==> src/rtl/hazard_pkg.sv <==
// Shared definitions for the pipeline hazard controller.
//   state_e          : controller state (RUN, DIV_WAIT, MEM_WAIT)
//   DIV_LATENCY_DEF  : default cycles a divide occupies EX
//   MEM_TIMEOUT_DEF  : default consecutive wait cycles before mem_timeout
//   REG_X0           : architectural zero register index
package hazard_pkg;

    typedef enum logic [1:0] {
        RUN      = 2'd0,
        DIV_WAIT = 2'd1,
        MEM_WAIT = 2'd2
    } state_e;

    localparam int DIV_LATENCY_DEF = 4;
    localparam int MEM_TIMEOUT_DEF = 64;

    localparam logic [4:0] REG_X0 = 5'd0;

endpackage

==> src/rtl/load_use_detect.sv <==
// Combinational load-use hazard comparator.
// Ports:
//   id_rs1, id_rs2           : source registers of the ID instruction
//   id_uses_rs1, id_uses_rs2 : ID instruction really reads that source
//   ex_rd                    : destination of the EX instruction
//   ex_mem_read              : EX instruction is a load
//   hazard                   : ID needs the load result before it exists
module load_use_detect
    import hazard_pkg::*;
(
    input  logic [4:0] id_rs1,
    input  logic [4:0] id_rs2,
    input  logic       id_uses_rs1,
    input  logic       id_uses_rs2,
    input  logic [4:0] ex_rd,
    input  logic       ex_mem_read,
    output logic       hazard
);

    // x0 never carries a real value, so a load "into" x0 cannot be a hazard.
    assign hazard = ex_mem_read && (ex_rd != REG_X0) &&
                    ((id_uses_rs1 && (id_rs1 == ex_rd)) ||
                     (id_uses_rs2 && (id_rs2 == ex_rd)));

endmodule

==> src/rtl/hazard_ctrl.sv <==
// Pipeline hazard controller for the 5-stage core.
// Drives the write enables and flushes of PC, IF_ID, ID_EX and EX_MEM.
// Ports:
//   clk, reset                        : clock, synchronous active-high reset
//   id_rs1/2, id_uses_rs1/2           : ID source operands
//   ex_rd, ex_mem_read, ex_is_div     : EX instruction info
//   branch_taken                      : EX resolved a taken branch/jump
//   mem_access, dmem_ready            : MEM data access handshake
//   pc_write .. ex_mem_write          : register enables
//   if_id_flush, id_ex_flush          : load NOP into register at next edge
//   div_done                          : divide release cycle
//   mem_timeout                       : sticky memory-wait timeout flag
//   stall_cycles                      : saturating count of pc_write=0 cycles
module hazard_ctrl
    import hazard_pkg::*;
#(
    parameter int DIV_LATENCY = DIV_LATENCY_DEF,
    parameter int MEM_TIMEOUT = MEM_TIMEOUT_DEF
) (
    input  logic        clk,
    input  logic        reset,
    input  logic [4:0]  id_rs1,
    input  logic [4:0]  id_rs2,
    input  logic        id_uses_rs1,
    input  logic        id_uses_rs2,
    input  logic [4:0]  ex_rd,
    input  logic        ex_mem_read,
    input  logic        ex_is_div,
    input  logic        branch_taken,
    input  logic        mem_access,
    input  logic        dmem_ready,
    output logic        pc_write,
    output logic        if_id_write,
    output logic        id_ex_write,
    output logic        ex_mem_write,
    output logic        if_id_flush,
    output logic        id_ex_flush,
    output logic        div_done,
    output logic        mem_timeout,
    output logic [15:0] stall_cycles
);

    // The entry cycle in RUN is the first stall cycle, so the countdown
    // starts two below the latency and the release happens when it hits zero.
    localparam logic [7:0]  DIV_INIT = 8'(DIV_LATENCY - 2);
    localparam logic [15:0] MEM_TO   = 16'(MEM_TIMEOUT);

    state_e      state_q, state_d;
    logic [7:0]  divcnt_q, divcnt_d;
    logic [15:0] wait_q, wait_d;
    logic        mem_timeout_q, mem_timeout_d;
    logic [15:0] stall_q, stall_d;

    logic memstall;
    logic load_use;

    assign memstall = mem_access && !dmem_ready;

    load_use_detect u_load_use (
        .id_rs1      (id_rs1),
        .id_rs2      (id_rs2),
        .id_uses_rs1 (id_uses_rs1),
        .id_uses_rs2 (id_uses_rs2),
        .ex_rd       (ex_rd),
        .ex_mem_read (ex_mem_read),
        .hazard      (load_use)
    );

    always_comb begin
        pc_write      = 1'b1;
        if_id_write   = 1'b1;
        id_ex_write   = 1'b1;
        ex_mem_write  = 1'b1;
        if_id_flush   = 1'b0;
        id_ex_flush   = 1'b0;
        div_done      = 1'b0;
        state_d       = state_q;
        divcnt_d      = divcnt_q;
        wait_d        = 16'd0;      // counts consecutive waits only
        mem_timeout_d = mem_timeout_q;

        unique case (state_q)
            DIV_WAIT: begin
                if (divcnt_q != 8'd0) begin
                    divcnt_d = divcnt_q - 8'd1;
                end
                if ((divcnt_q == 8'd0) && !memstall) begin
                    div_done = 1'b1;
                    state_d  = RUN;
                end else begin
                    pc_write     = 1'b0;
                    if_id_write  = 1'b0;
                    id_ex_write  = 1'b0;
                    ex_mem_write = 1'b0;
                end
            end
            // RUN and MEM_WAIT share the rule chain; MEM_WAIT only differs in
            // that an ongoing stall keeps counting instead of restarting at 1.
            default: begin
                if (memstall) begin
                    pc_write     = 1'b0;
                    if_id_write  = 1'b0;
                    id_ex_write  = 1'b0;
                    ex_mem_write = 1'b0;
                    state_d      = MEM_WAIT;
                    if (state_q == MEM_WAIT) begin
                        wait_d = (wait_q == 16'hFFFF) ? wait_q : wait_q + 16'd1;
                    end else begin
                        wait_d = 16'd1;
                    end
                    if (wait_d >= MEM_TO) begin
                        mem_timeout_d = 1'b1;
                    end
                end else if (ex_is_div) begin
                    pc_write     = 1'b0;
                    if_id_write  = 1'b0;
                    id_ex_write  = 1'b0;
                    ex_mem_write = 1'b0;
                    divcnt_d     = DIV_INIT;
                    state_d      = DIV_WAIT;
                end else if (branch_taken) begin
                    if_id_flush = 1'b1;
                    id_ex_flush = 1'b1;
                    state_d     = RUN;
                end else if (load_use) begin
                    // Hold PC and IF_ID, inject a bubble into ID_EX, and let
                    // the load advance into MEM.
                    pc_write    = 1'b0;
                    if_id_write = 1'b0;
                    id_ex_flush = 1'b1;
                    state_d     = RUN;
                end else begin
                    state_d = RUN;
                end
            end
        endcase

        if (reset) begin
            pc_write     = 1'b0;
            if_id_write  = 1'b0;
            id_ex_write  = 1'b0;
            ex_mem_write = 1'b0;
            if_id_flush  = 1'b1;
            id_ex_flush  = 1'b1;
            div_done     = 1'b0;
        end

        stall_d = stall_q;
        if (!pc_write && (stall_q != 16'hFFFF)) begin
            stall_d = stall_q + 16'd1;
        end
    end

    always_ff @(posedge clk) begin
        if (reset) begin
            state_q       <= RUN;
            divcnt_q      <= 8'd0;
            wait_q        <= 16'd0;
            mem_timeout_q <= 1'b0;
            stall_q       <= 16'd0;
        end else begin
            state_q       <= state_d;
            divcnt_q      <= divcnt_d;
            wait_q        <= wait_d;
            mem_timeout_q <= mem_timeout_d;
            stall_q       <= stall_d;
        end
    end

    assign mem_timeout  = mem_timeout_q;
    assign stall_cycles = stall_q;

endmodule

==> config.mk <==
export PLATFORM = ihp-sg13g2
export DESIGN_NAME = hazard_ctrl
export DESIGN_NICKNAME = d
export VERILOG_FILES = /design/src/rtl/hazard_pkg.sv /design/src/rtl/load_use_detect.sv /design/src/rtl/hazard_ctrl.sv
export SDC_FILE = /design/constraint.sdc
export NUM_CORES = 1
export LEC_CHECK = 0
export BUFFER_PORTS_ARGS = -buffer_cell sg13g2_buf_2
export CORE_MARGIN = 25
export CORE_UTILIZATION = 50
export CTS_CLUSTER_SIZE = 8
export DETAILED_ROUTE_END_ITERATION = 10
export PLACE_DENSITY = 0.73
export SLEW_MARGIN = 10
export SYNTH_ARGS = -nofsm -noshare
export SYNTH_HDL_FRONTEND = slang
export SYNTH_HIERARCHICAL = 1
export SYNTH_SLANG_ARGS = --single-unit
==> constraint.sdc <==
create_clock -name clk -period 2.6 [get_ports clk]
set_clock_uncertainty 0.2 [all_clocks]
set_input_delay 0.52 -clock clk [delete_from_list [all_inputs] [get_ports clk]]
set_output_delay 0.52 -clock clk [all_outputs]
set_load 0.005 [all_outputs]
Word level (Yosys, flattened, before mapping)
Index checks and enable logic that the tools add are counted.
{"block": "classes", "eq_ne": 9, "magnitude_cmp": 1, "n_bitwise": 2, "addsub": 3, "n_reduce_logical": 18, "mux": 36}
{"op": "$mux 16", "n": 4}
{"op": "$add 16x1->16 const B", "n": 2}
{"op": "$mux 8", "n": 4}
{"op": "$mux 1", "n": 25}
{"op": "$eq 16x16->1 const B", "n": 1}
{"op": "$ge 16x7->1 const B", "n": 1}
{"op": "$ne 16x16->1 const B", "n": 1}
{"op": "$eq 5x5->1", "n": 2}
{"op": "$logic_not 8->1", "n": 1}
{"op": "$reduce_bool 8->1", "n": 1}
{"op": "$sub 8x1->8 const B", "n": 1}
{"op": "$logic_and 1x1->1", "n": 7}
{"op": "$mux 2", "n": 3}
{"op": "$reduce_and 3->1", "n": 2}
{"op": "$reduce_bool 5->1", "n": 1}
{"op": "$ne 2x2->1 const B", "n": 2}
{"op": "$logic_not 1->1", "n": 3}
{"op": "$reduce_or 3->1", "n": 1}
{"op": "$eq 2x1->1 const B", "n": 1}
{"op": "$eq 2x2->1 const B", "n": 1}
{"op": "$ne 2x1->1 const B", "n": 1}
{"op": "$not 1->1", "n": 2}
{"op": "$reduce_bool 2->1", "n": 1}
{"op": "$logic_or 1x1->1", "n": 1}
{"block": "totals", "out_inout_bits": 24, "reg_bits": 43, "input_bits": 24, "elab_cells": 74}

Longest topological paths before layout
Gate-level depths: netlist of run 1.
{"block": "depth", "ltp_word": 12, "depth_mapped": 10, "depth_no_buf": 10}

Cells and area by module
Netlist of run 1, hierarchy kept.
{"module": "hazard_ctrl", "area_per_inst_um2": 4280.1, "cells_per_inst": 267, "instances": 1, "seq_area_each_um2": 2106.5}
{"module": "load_use_detect", "area_per_inst_um2": 239.5, "cells_per_inst": 17, "instances": 1, "seq_area_each_um2": 0.0}

Worst setup path before layout of run 1
Ideal clock, no wire load.
{"block": "synth_path", "path_kind": "input to output", "from": "in id_rs1[4]", "to": "out pc_write", "path_buffers": 1, "path_slack_ps": 391, "cell_stages": 9, "t_arrival_ps": 1489, "required_time_ps": 1880, "cell_sequence": "xor2_1 > nor4_2 > nand3_1 > a21oi_1 > nor2b_1 > nor4_1 > a21oi_1 > inv_1 > buf_1"}
{"block": "synth_via", "elab_chain_cells": 10}
{"element": "from (decl)", "line_no": "hazard_ctrl.sv:22", "rtl": "input logic [4:0] id_rs1,"}
{"element": "$eq 5x5->1", "line_no": "load_use_detect.sv:22", "rtl": "((id_uses_rs1 && (id_rs1 == ex_rd)) ||"}
{"element": "$logic_and 1x1->1", "line_no": "load_use_detect.sv:22"}
{"element": "$logic_or 1x1->1", "line_no": "load_use_detect.sv:22"}
{"element": "$logic_and 1x1->1", "line_no": "load_use_detect.sv:21", "rtl": "assign hazard = ex_mem_read && (ex_rd != REG_X0) &&"}
{"element": "net load_use", "line_no": "hazard_ctrl.sv:55", "rtl": "logic load_use;"}
{"element": "$mux 1 (6 in a row)"}
{"element": "to (decl)", "line_no": "hazard_ctrl.sv:32", "rtl": "output logic pc_write,"}
The timed path passes the listed nets, and every way through them passes these cells.

Worst setup path after layout of run 1
{"block": "layout_path", "from": "in ex_rd[0]", "to": "out if_id_write"}
{"block": "layout_via", "elab_chain_cells": 10, "word_cells_on_any_way": 14, "cone_classes": "eq/ne (2); mux (6); reduce/logical (6)"}
{"element": "from (decl)", "line_no": "hazard_ctrl.sv:26", "rtl": "input logic [4:0] ex_rd,"}
{"element": "$eq 5x5->1, on equally long branches", "line_no": "load_use_detect.sv:22, load_use_detect.sv:23"}
{"element": "$logic_and 1x1->1, on equally long branches", "line_no": "load_use_detect.sv:22, load_use_detect.sv:23"}
{"element": "$logic_or 1x1->1", "line_no": "load_use_detect.sv:22"}
{"element": "$logic_and 1x1->1 (*)", "line_no": "load_use_detect.sv:21"}
{"element": "net load_use", "line_no": "hazard_ctrl.sv:55"}
{"element": "$mux 1 (*)", "line_no": "hazard_ctrl.sv:125", "rtl": "end else if (load_use) begin"}
{"element": "$mux 1 (*)", "line_no": "hazard_ctrl.sv:121", "rtl": "end else if (branch_taken) begin"}
{"element": "$mux 1 (*)", "line_no": "hazard_ctrl.sv:114", "rtl": "end else if (ex_is_div) begin"}
{"element": "$mux 1 (*)", "line_no": "hazard_ctrl.sv:100", "rtl": "if (memstall) begin"}
{"element": "$mux 1 (*)", "line_no": "hazard_ctrl.sv:82", "rtl": "unique case (state_q)"}
{"element": "$mux 1 (*)", "line_no": "hazard_ctrl.sv:138", "rtl": "if (reset) begin"}
{"element": "to (decl)", "line_no": "hazard_ctrl.sv:33", "rtl": "output logic if_id_write,"}
Mark *: on every way through the listed nets, which the timed path passes. The rest lies on a longest branch.

==> summary.md, run 1 <==
| Metric | Value |
|---|---|
| Status | `completed` |
| Total GRT Usage | `under 10%` |
| Main synth FF type | `dfrbpq_1` |
| Cells after Synth | `between 200 and 300` |
| FF-to-FF Start | `wait_q[0]` |
| CP max FO | `6` |
| Total power | `approximately 1.3 mW` |
| Iter 0 DRT Violations | `128` |
| Commonest cells in the synthesized netlist | `dfrbpq_1, a21oi_1, nor2_1, nand3_1, nand2_1` |
| Die span in y | `approximately 150 um` |
| #FFs+latches synth | `between 40 and 50` |
| First-pass GRT wire length | `between 10000 and 15000 um` |
| Clock buffer count from CTS | `9` |
| Metal4 wire length | `142 um` |
| Flop2flop setup slack | `about 0.79 ns` |
| CTS tree | `built` |
| Congestion Overflow GR | `0` |
| # diodes | `0` |
| I/O pin count | `48` |
| Routed len/inst | `~21 um` |
| Clock power frac | `around 22%` |
| Slew Limit Fails | `0` |
| CP arrival | `between 1.5 and 2 ns` |
| Area leader, netlist | `dfrbpq_1` |
| Antenna Violating Nets Remaining | `0` |
| Routability congestion estimate | `~0.58` |
| Psw | `0.211 mW` |
| Postcts setup bufs | `0` |
| Post-Syn Area | `~4500 um^2` |
| Initial antenna violation count | `0` |
| Worst-Margin Slew | `0.359 ns` |
| Post-CTS Resized | `0` |
| Reg clk slew, reported paths | `0.04 ns` |
| Clock Sinks | `43` |
| Ys Warns | `4` |
| Largest net degree at the start of global routing | `9` |
| Worst setup SP type | `input pin` |
| Via density | `roughly 5.6` |
| Peak VDD IR | `about 2.8 mV` |
| Tap Cells | `0` |
| Fin crit share | `89.7%` |
| Placed Cells | `374` |
| Crit end category | `output port` |
| Fin Setup TNS | `0 ns` |
| Power per cell area | `around 240 nW/um^2` |
| Unique masters post-synth | `31` |
| Number of global-route vias before repair | `about 2200` |
| Die Footprint | `21000 um^2` |
| Fmax | `approximately 0.43 GHz` |
| Port bufs | `47` |
| Final #Nets | `~410` |
| Combinational power share | `7.2%` |
| Total of max-cap violations | `0` |
| Min Tclk post-route | `approximately 2.3 ns` |
| Most numerous cell in the Yosys netlist | `dfrbpq_1` |
| DR DRC count | `0` |
| Via count | `about 2200` |
| H-tree levels | `3` |
| Initial DRT Pass Iterations | `4` |
| Leakage | `216 nW` |
| Drt total wl | `about 8000 um` |
| Int Pwr | `roughly 1.1 mW` |
| Max-fanout violation count | `0` |
| Area delta synth->final | `19.8%` |
| Flop pwr share | `70.6%` |
| Worst EP required | `between 1.5 and 2 ns` |
| Final setup fails | `0` |
| Maximum root-to-sink buffer count | `2` |
| Initial Utilization | `52.7%` |
| Share of layout cells above drive strength 1 | `16.2%` |
| Synth Area per Inst | `15.9 um^2` |
| Routed wl Metal3 | `3630 um` |
| Row cnt | `24` |
| Critical path startpoint | `ex_rd[0]` |
| Hold Path Class | `flop to flop` |
| Final hold vios | `0` |
| RSZ-0062 raised after global routing | `false` |
| Post-layout util | `a little over three fifths` |
| Hold_sp | `mem_timeout` |
| Sw Ratio | `around 16%` |
| Clock Latency Late Sink | `about 0.23 ns` |
| Most area-consuming cells after synthesis | `dfrbpq_1, a21oi_1, nor2_1` |
| Final HPWL DP | `about 6400 um` |
| Root Driver | `buf_4` |
| Metal2 wire length | `approximately 4200 um` |
| Final Instance Count excl. Fillers | `approximately 390` |
| Post-synth top area share | `46.6%` |
| DIE WIDTH | `between 100 and 150 um` |
| CORE AREA | `8580 um^2` |
| # hold bufs at CTS | `0` |
| Seq/Total Area, Yosys | `46.6%` |
| Max-slew headroom | `85.7%` |
| Crit Path Category | `input pin to output port` |
==> sequential cells by signal (all words and copies together) (netlist names) <==
signal,count
divcnt_q,8
mem_timeout,1
state_q,2
wait_q,16
stall_cycles,16
==> layout by cell type (no fill, tap or decap), types with 4 or more instances in the layout <==
cell,synthesis,layout
a21o_1,6,6
a21oi_1,30,30
and2_1,8,8
and4_1,4,4
buf_1,14,15
buf_2,0,47
buf_4,0,9
dfrbpq_1,43,43
inv_1,10,15
mux2_1,8,8
nand2_1,15,15
nand2b_1,4,4
nand3_1,18,18
nand4_1,7,7
nor2_1,27,27
nor2b_1,10,10
nor3_1,14,14
nor4_1,8,8
o21ai_1,8,8
or2_1,7,7
tiehi,1,43
xnor2_1,9,9
xor2_1,11,11
==> power groups by stage <==
stage	combinational [mW]	sequential, mW	clock (mW)
6_report	0.0933	0.911	0.286
5_1_grt	0.104	0.910	0.328
4_1_cts	0.0924	0.911	0.297
3_5_place_dp	0.0920	0.923	0
3_3_place_gp	0.0904	0.923	0
2_1_floorplan	0.0570	0.921	0
==> worst paths after layout <==
path | cells past startpoint | to
worst max-delay path | 10 | if_id_write
worst min-delay path | 2 | mem_timeout
worst min register to register | 2 | mem_timeout
worst max register to register | 5 | wait_q[7]
==> kinds of logic (layout without fill, tap and decap cells) <==
group | count (synthesis) | after routing | synth area share (%)
xor gates and xnor gates | 20 | 20 | 6.42
buffers and inverters | 24 | 86 | 3.45
DFF | 43 | 43 | 46.6
and+or+nand+nor | 140 | 140 | 29.6
other | 1 | 43 | 0.161
muxes | 8 | 8 | 3.21
AOI/OAI and AO/OA | 48 | 48 | 10.5
==> stage by stage <==
| step | hold WS (ns) | setup slack, ns | area, um^2 |
|---|---|---|---|
| final | 0.0973 | 0.268 | 5420 |
| after CTS | 0.103 | 0.273 | 5420 |
| after global routing | 0.127 | 0.123 | 5420 |
| after detailed placement | 0.0903 | 0.274 | 5260 |
| after global placement | 0.0822 | 0.322 | 5260 |
| after floorplan | 0.0707 | 0.391 | 4820 |
==> cell type report <==
type                    instances  area (um^2)
fillers                       466         3160
multi-input cells             216         2250
flip-flops and latches         43         2110
repair buffers                 62          535
tie cells                      43          312
clock buffers                   9          131
inverters                      10         54.4
clock inverters                 5         27.2
==> worst max-delay path, stage by stage <==
cell and delay (ns):
buf_2 0.08, xor2_1 0.11, nor4_2 0.14, nand3_1 0.10, a21oi_1 0.11, nor2b_1 0.15
nor4_1 0.07, a21oi_1 0.11, inv_1 0.12, buf_2 0.10
==> layer usage <==
metal | GRT usage (%) | part of all wire [%] | vias up
Metal1 | - | - | 1190
Metal3 | 8.62 | 45 | 42
Metal2 | 13.4 | 53 | 949
Metal5 | 0 | 0 | -
Metal4 | 0 | 1.8 | 0
Note: power is estimated with default switching activity, not from simulation.
==> run 2, diff against run 1 <==
--- a/config.mk
+++ b/config.mk
@@ -6,13 +6,15 @@
 export NUM_CORES = 1
 export LEC_CHECK = 0
 export BUFFER_PORTS_ARGS = -buffer_cell sg13g2_buf_2
+export CELL_PAD_IN_SITES_DETAIL_PLACEMENT = 1
+export CELL_PAD_IN_SITES_GLOBAL_PLACEMENT = 1
 export CORE_MARGIN = 25
-export CORE_UTILIZATION = 50
+export CORE_UTILIZATION = 44
 export CTS_CLUSTER_SIZE = 8
 export DETAILED_ROUTE_END_ITERATION = 10
-export PLACE_DENSITY = 0.73
+export PLACE_DENSITY_LB_ADDON = 0.1
+export RECOVER_POWER = 50
 export SLEW_MARGIN = 10
 export SYNTH_ARGS = -nofsm -noshare
 export SYNTH_HDL_FRONTEND = slang
-export SYNTH_HIERARCHICAL = 1
 export SYNTH_SLANG_ARGS = --single-unit
==> summary.md, run 2 <==
| Metric | Value |
|---|---|
| Status | `completed` |
| Row cnt | `26 (+8.3%)` |
| # hold bufs at CTS | `0 (unchanged)` |
| Crit end category | `output port` |
| Simple-Gate Fraction of Synth Area | `28.5% (-1.1 points)` |
| Maximum root-to-sink buffer count | `2 (unchanged)` |
| RSZ-0062 raised after global routing | `false` |
| Reg2Reg Depth | `8 (+3)` |
| XOR/XNOR Fraction of Synth Area | `6.08% (-0.34 points)` |
| Worst setup SP type | `input pin` |
| Hold Path Class | `flop to flop` |
| CORE AREA | `9910 um^2 (+15%)` |
| Commonest cells in the synthesized netlist | `dfrbpq_1, a21oi_1, nor2_1, nand3_1, nand2_1` |
| Mux cell area share after synthesis | `3.20% (-0.010 points)` |
| Die span in y | `152 um (+4.4%)` |
| Final hold vios | `0 (unchanged)` |
| Initial antenna violation count | `0 (unchanged)` |
| Drt total wl | `8900 um (+11%)` |
| Compound-gate portion of the synthesized area | `11.0% (+0.45 points)` |
| Post-Syn Area | `4530 um^2 (+0.32%)` |
| Final HPWL DP | `7130 um (+12%)` |
| Hold_sp | `divcnt_q[7]` |
| Antenna Violating Nets Remaining | `0 (unchanged)` |
| Synth Area per Inst | `15.6 um^2 (-2.1%)` |
| Postcts setup bufs | `0 (unchanged)` |
| #FFs+latches synth | `43 (unchanged)` |
| Final WS setup | `0.448 ns (+0.180 ns)` |
| Hold Path Sink | `divcnt_q[7]` |
| Fin Setup TNS | `0 ns (unchanged)` |
| Flop pwr share | `70.5% (about the same)` |
| Via density | `5.63 (+0.18%)` |
| Port bufs | `47 (unchanged)` |
| Max-fanout violation count | `0 (unchanged)` |
| Routability congestion estimate | `0.489 (-16%)` |
| FF-to-FF Start | `state_q[0]` |
| Filler cells | `709 (+52%)` |
| Unique masters post-synth | `32 (+3.2%)` |
| Routed len/inst | `22.6 um (+10%)` |
| Hold path cells | `2 (unchanged)` |
| Initial Utilization | `45.8% (-6.9 points)` |
| Hold WS | `0.107 ns (+0.00949 ns)` |
| # diodes | `0 (unchanged)` |
| Number of global-route vias before repair | `2397 (+7.9%)` |
| Clock Sinks | `43 (unchanged)` |
| Tap Cells | `0 (unchanged)` |
| Final #Nets | `414 (+1.2%)` |
| Via count | `2213 (+1.5%)` |
| End of the worst register-to-register path | `stall_cycles[12]` |
| Clock Latency Late Sink | `0.23 ns (about the same)` |
| Area leader, netlist | `dfrbpq_1` |
| Post-synth top area share | `46.5% (-0.15 points)` |
| Min Tclk post-route | `2.15 ns (-0.180 ns)` |
| Seq/Total Area, Yosys | `46.5% (-0.15 points)` |
| Final setup fails | `0 (unchanged)` |
| Post-CTS Resized | `0 (unchanged)` |
| Slew Limit Fails | `0 (unchanged)` |
| Iter 0 DRT Violations | `120 (-6.3%)` |
| Peak VDD IR | `1.78 mV (-36%)` |
| H-tree levels | `3 (unchanged)` |
| Most area-consuming cells after synthesis | `dfrbpq_1, a21oi_1, nor2_1` |
| Int Pwr | `1.07 mW (-0.46%)` |
| Clock power frac | `22.6% (+0.4 points)` |
| First-pass GRT wire length | `14900 um (+13%)` |
| Share of layout cells above drive strength 1 | `10.9% (-5.3 points)` |
| CP arrival | `1.43 ns (-0.18 ns)` |
| Clock buffer count from CTS | `9 (unchanged)` |
| Power per cell area | `241 nW/um^2 (+1.0%)` |
| Total GRT Usage | `5.51% (+0.14 points)` |
| Commonest non-fill, non-tap cells in the layout | `dfrbpq_1, tiehi, a21oi_1` |
| Max-slew headroom | `82.2% (-3.5 points)` |
| Ys Warns | `1 (-3)` |
| Total of max-cap violations | `0 (unchanged)` |
| DIE WIDTH | `152 um (+4.4%)` |
| Root Driver | `buf_4` |
| Fin crit share | `82.8% (-6.9 points)` |
| Initial DRT Pass Iterations | `4 (unchanged)` |
| Leakage | `264 nW (+22%)` |
| Sw Ratio | `16.7% (+0.30 points)` |
| Cells after Synth | `291 (+2.5%)` |
| Main synth FF type | `dfrbpq_1` |
| Design area | `5360 um^2 (-1.1%)` |
| Die Footprint | `23000 um^2 (+9.1%)` |
| Psw | `0.215 mW (+1.8%)` |
| Largest family of logic cells by synthesized area | `simple AND/OR/NAND/NOR gates` |
| Worst Setup Slack post-DPL | `0.352 ns (+0.0778 ns)` |
| Worst-Margin Slew | `0.447 ns (+0.0871 ns)` |
| DR DRC count | `0 (unchanged)` |
| Placement-stage cell area | `5240 um^2 (-0.34%)` |
| Most numerous cell in the Yosys netlist | `dfrbpq_1` |
| Reg clk slew, reported paths | `0.04 ns (about the same)` |
| CTS tree | `built` |
| Congestion Overflow GR | `0 (unchanged)` |
| Fmax | `0.465 GHz (+8.3%)` |
| I/O pin count | `48 (unchanged)` |
| Combinational power share | `6.9% (-0.3 points)` |
| Largest net degree at the start of global routing | `9 (unchanged)` |
| CP max FO | `5 (-1)` |
| Area delta synth->final | `18.1%` |
| Worst EP required | `1.88 ns (about the same)` |
| Post-layout util | `54.1% (-9.1 points)` |
| Crit Path Category | `input pin to output port` |
| Flop2flop setup slack | `0.74 ns (-0.05 ns)` |
-- run 2: worst max-delay path by stage --
stage,cells after the start,startpoint,end
6_report,7,ex_rd[2],if_id_write
5_1_grt,6,divcnt_q[0],pc_write
4_1_cts,6,state_q[0],if_id_write
3_5_place_dp,9,ex_rd[3],stall_cycles[13]
3_3_place_gp,9,ex_rd[3],stall_cycles[13]
2_1_floorplan,8,reset,pc_write
-- run 2: power groups by stage --
stage / clock network (mW) / registers [mW] / logic, mW
after floorplan: 0 / 0.920 / 0.0558
after global placement: 0 / 0.921 / 0.0871
after detailed placement: 0 / 0.921 / 0.0894
after CTS: 0.299 / 0.909 / 0.0900
after global routing: 0.332 / 0.908 / 0.102
final: 0.291 / 0.909 / 0.0890
-- run 2: final cells by class --
class                           count  area [um^2]  share of cell area, %
Multi-Input combinational cell    216         2200                   41.1
Timing Repair Buffer               58          475                   8.88
Tie cell                           43          312                   5.83
Clock buffer                        9          131                   2.44
Inverter                           19          105                   1.96
Sequential cell                    43         2110                   39.3
Clock inverter                      5         27.2                  0.508
-- run 2: cell families after synthesis --
| logic type | Yosys count |
|---|---|
| AND/OR/NAND/NOR | 139 |
| AO/OA/AOI/OAI | 50 |
| flip-flops | 43 |
| buffers and inverters | 31 |
| XOR/XNOR | 19 |
| multiplexers | 8 |
| other | 1 |
-- run 2: critical path, stage by stage --
cell and delay [ns]:
buf_2 0.07, xor2_1 0.10, nor4_1 0.18, a22oi_1 0.11, o21ai_1 0.23, inv_1 0.10, buf_2 0.10
-- run 2: per-stage QoR --
| step | power (mW) | std cells |
|---|---|---|
| final | 1.29 | 393 |
| after global routing | 1.34 | 393 |
| after CTS | 1.30 | 393 |
| after detailed placement | 1.01 | 379 |
| after global placement | 1.01 | 379 |
| after floorplan | 0.976 | 333 |
-- run 2: routing by layer --
| layer | up-vias | global-route usage (%) | wire [um] | share of wire [%] |
|---|---|---|---|---|
| Metal1 | 1195 | - | - | - |
| Metal5 | - | 0 | 0 | 0 |
| Metal2 | 995 | 13.7 | 4720 | 53 |
| Metal4 | 0 | 0 | 84 | 0.94 |
| Metal3 | 23 | 8.89 | 4100 | 46 |
==> run 3, diff against run 2 <==
--- a/config.mk
+++ b/config.mk
@@ -9,7 +9,7 @@
 export CELL_PAD_IN_SITES_DETAIL_PLACEMENT = 1
 export CELL_PAD_IN_SITES_GLOBAL_PLACEMENT = 1
 export CORE_MARGIN = 25
-export CORE_UTILIZATION = 44
+export CORE_UTILIZATION = 40
 export CTS_CLUSTER_SIZE = 8
 export DETAILED_ROUTE_END_ITERATION = 10
 export PLACE_DENSITY_LB_ADDON = 0.1
==> constraint.sdc (replaced) <==
create_clock -name clk -period 1.9 [get_ports clk]
set_clock_uncertainty 0.2 [all_clocks]
set_input_delay 0.38 -clock clk [delete_from_list [all_inputs] [get_ports clk]]
set_output_delay 0.38 -clock clk [all_outputs]
set_load 0.005 [all_outputs]
==> summary.md, run 3 (same netlist as run 2, synthesis figures left out) <==
| Metric | Value |
|---|---|
| Commonest non-fill, non-tap cell in the layout | `tiehi` |
| Largest net degree at the start of global routing | `9 (unchanged)` |
| Congestion Overflow GR | `0 (unchanged)` |
| Iter 0 DRT Violations | `134 (+12%)` |
| Maximum root-to-sink buffer count | `2 (unchanged)` |
| # hold bufs at CTS | `0 (unchanged)` |
| Max-fanout violation count | `0 (unchanged)` |
| Clock Sinks | `43 (unchanged)` |
| Total GRT Usage | `5.44% (-0.072 points)` |
| End of the worst register-to-register path | `stall_cycles[9]` |
| Clock Latency Late Sink | `0.23 ns (about the same)` |
| Area delta synth->final | `23.3%` |
| Cell Chain, Critical Path | `or4_1 > or4_1 > o21ai_1 > o21ai_1 > buf_8 > inv_8 > buf_8` |
| Worst-Margin Slew | `0.394 ns (-0.0521 ns)` |
| Port bufs | `47 (unchanged)` |
| Leakage | `304 nW (+15%)` |
| Number of global-route vias before repair | `2443 (+1.9%)` |
| Hold Path Sink | `divcnt_q[7]` |
| Die span in y | `156 um (+3.3%)` |
| Root Driver | `buf_4` |
| Filler cells | `777 (+9.6%)` |
| Crit Path Category | `flop to output port` |
| Hold_sp | `divcnt_q[7]` |
| Crit end category | `output port` |
| # diodes | `0 (unchanged)` |
| Min Tclk post-route | `about 1.8 ns` |
| I/O pin count | `48 (unchanged)` |
| Critical-path top delay cell | `or4_1` |
| CORE AREA | `10800 um^2 (+8.8%)` |
| Clock buffer count from CTS | `9 (unchanged)` |
| Hold Path Class | `flop to flop` |
| Final hold vios | `0 (unchanged)` |
| FF-to-FF Start | `divcnt_q[4]` |
| Max-slew headroom | `84.3% (+2.1 points)` |
| Slew Limit Fails | `0 (unchanged)` |
| Share of layout cells above drive strength 1 | `12.7% (+1.8 points)` |
| Worst EP required | `1.32 ns (-0.56 ns)` |
| Final #Nets | `430 (+3.9%)` |
| Final Instance Count excl. Fillers | `409 (+4.1%)` |
| H-tree levels | `3 (unchanged)` |
| Initial DRT Pass Iterations | `4 (unchanged)` |
| Reg clk slew, reported paths | `0.05 ns (about the same)` |
| Routed len/inst | `23.2 um (+2.4%)` |
| Drt total wl | `9480 um (+6.5%)` |
| Tap Cells | `0 (unchanged)` |
| Peak VDD IR | `2.17 mV (+22%)` |
| Metal4 wire length | `62 um (-26%)` |
| Power per cell area | `321 nW/um^2 (+33%)` |
| DIE WIDTH | `156 um (+3.3%)` |
| Fin crit share | `97.3%` |
| Placed Cells | `388 (+2.4%)` |
| Reg2Reg Depth | `10 (+2)` |
| DR DRC count | `0 (unchanged)` |
| Max incr delay on CP | `0.22 ns (about the same)` |
| Status | `completed` |
| CP max FO | `6 (+1)` |
| Buf/Inv on CP | `3 (unchanged)` |
| Row cnt | `27 (+3.8%)` |
| Fmax | `approximately 0.54 GHz` |
| Antenna Violating Nets Remaining | `0 (unchanged)` |
| CP arrival | `1.27 ns (-0.16 ns)` |
| Final setup fails | `0 (unchanged)` |
| Post-layout util | `51.9% (-2.2 points)` |
| Hold path cells | `2 (unchanged)` |
| Final WS setup | `0.0516 ns (-0.396 ns)` |
| Worst setup SP type | `flop` |
| Total of max-cap violations | `0 (unchanged)` |
| Total power | `1.79 mW (+39%)` |
| Hold WS | `0.111 ns (+0.00467 ns)` |
| Via density | `5.53 (-1.7%)` |
| Routed wl Metal3 | `4410 um (+7.7%)` |
| Die Footprint | `24500 um^2 (+6.6%)` |
| Flop2flop setup slack | `0.18 ns (-0.56 ns)` |
| CTS tree | `built` |
| Initial antenna violation count | `0 (unchanged)` |
| Initial Utilization | `42.1% (-3.7 points)` |
| Metal2 wire length | `5000 um (+6.1%)` |
| Top delay family on crit path | `simple AND/OR/NAND/NOR gates` |
| First-pass GRT wire length | `15100 um (+1.5%)` |
| Worst Setup Slack post-DPL | `0.0540 ns (-0.298 ns)` |
| Via count | `2263 (+2.3%)` |
| Commonest non-fill, non-tap cells in the layout | `tiehi, dfrbpq_1, buf_1` |
| Routability congestion estimate | `0.560 (+15%)` |
| Final HPWL DP | `7450 um (+4.4%)` |
| RSZ-0062 raised after global routing | `true` |
run 3: layout make-up:
type | count | area [um^2] | share of cell area (%)
Clock buffer | 9 | 131 | 2.34
Clock inverter | 5 | 27.2 | 0.487
Inverter | 19 | 118 | 2.11
Multi-Input combinational cell | 216 | 2220 | 39.8
Sequential cell | 43 | 2110 | 37.7
Tie cell | 43 | 312 | 5.58
Timing Repair Buffer | 74 | 670 | 12.0
run 3: repair_timing:
action / CTS / global route
setup buffers: 0 / 7
endpoints found under the setup margin: 2 / 2
gates cloned: 0 / 0
resized for setup: 3 / 7
pin swaps: 0 / 5
run 3: through the flow:
stage / TNS, ns / area (um^2)
after detailed placement: 0 / 5350
after CTS: 0 / 5530
final: 0 / 5590
after floorplan: 0 / 4840
after global placement: 0 / 5350
after global routing: -0.141 / 5590
run 3: worst max path at each step:
stage / startpoint / endpoint / slack (ns) / cells past startpoint
CTS: divcnt_q[3] / if_id_write / 0.0008 / 7
global route: divcnt_q[4] / if_id_write / -0.07 / 8
finish: divcnt_q[4] / if_id_write / 0.05 / 7
global placement: ex_rd[3] / if_id_write / 0.06 / 8
floorplan: reset / pc_write / 0.12 / 8
detailed placement: ex_rd[3] / if_id_write / 0.05 / 8
run 3: worst min-delay path: stages, from the launching register on:
cell and delay (ns):
dfrbpq_1 0.20, nand3b_1 0.05, nor2_1 0.03
run 3: where the power goes:
part	switching (mW)	internal (mW)
sequential	0.00899	1.24
clock	0.216	0.182
combinational	0.0780	0.0700
total	0.303	1.49
run 3: per-layer routing:
| metal | up-vias | global-route usage, % | share of wire (%) |
|---|---|---|---|
| Metal1 | 1225 | - | - |
| Metal4 | 0 | 0 | 0.65 |
| Metal3 | 12 | 8.81 | 47 |
| Metal2 | 1026 | 13.5 | 53 |
| Metal5 | - | 0 | 0 |
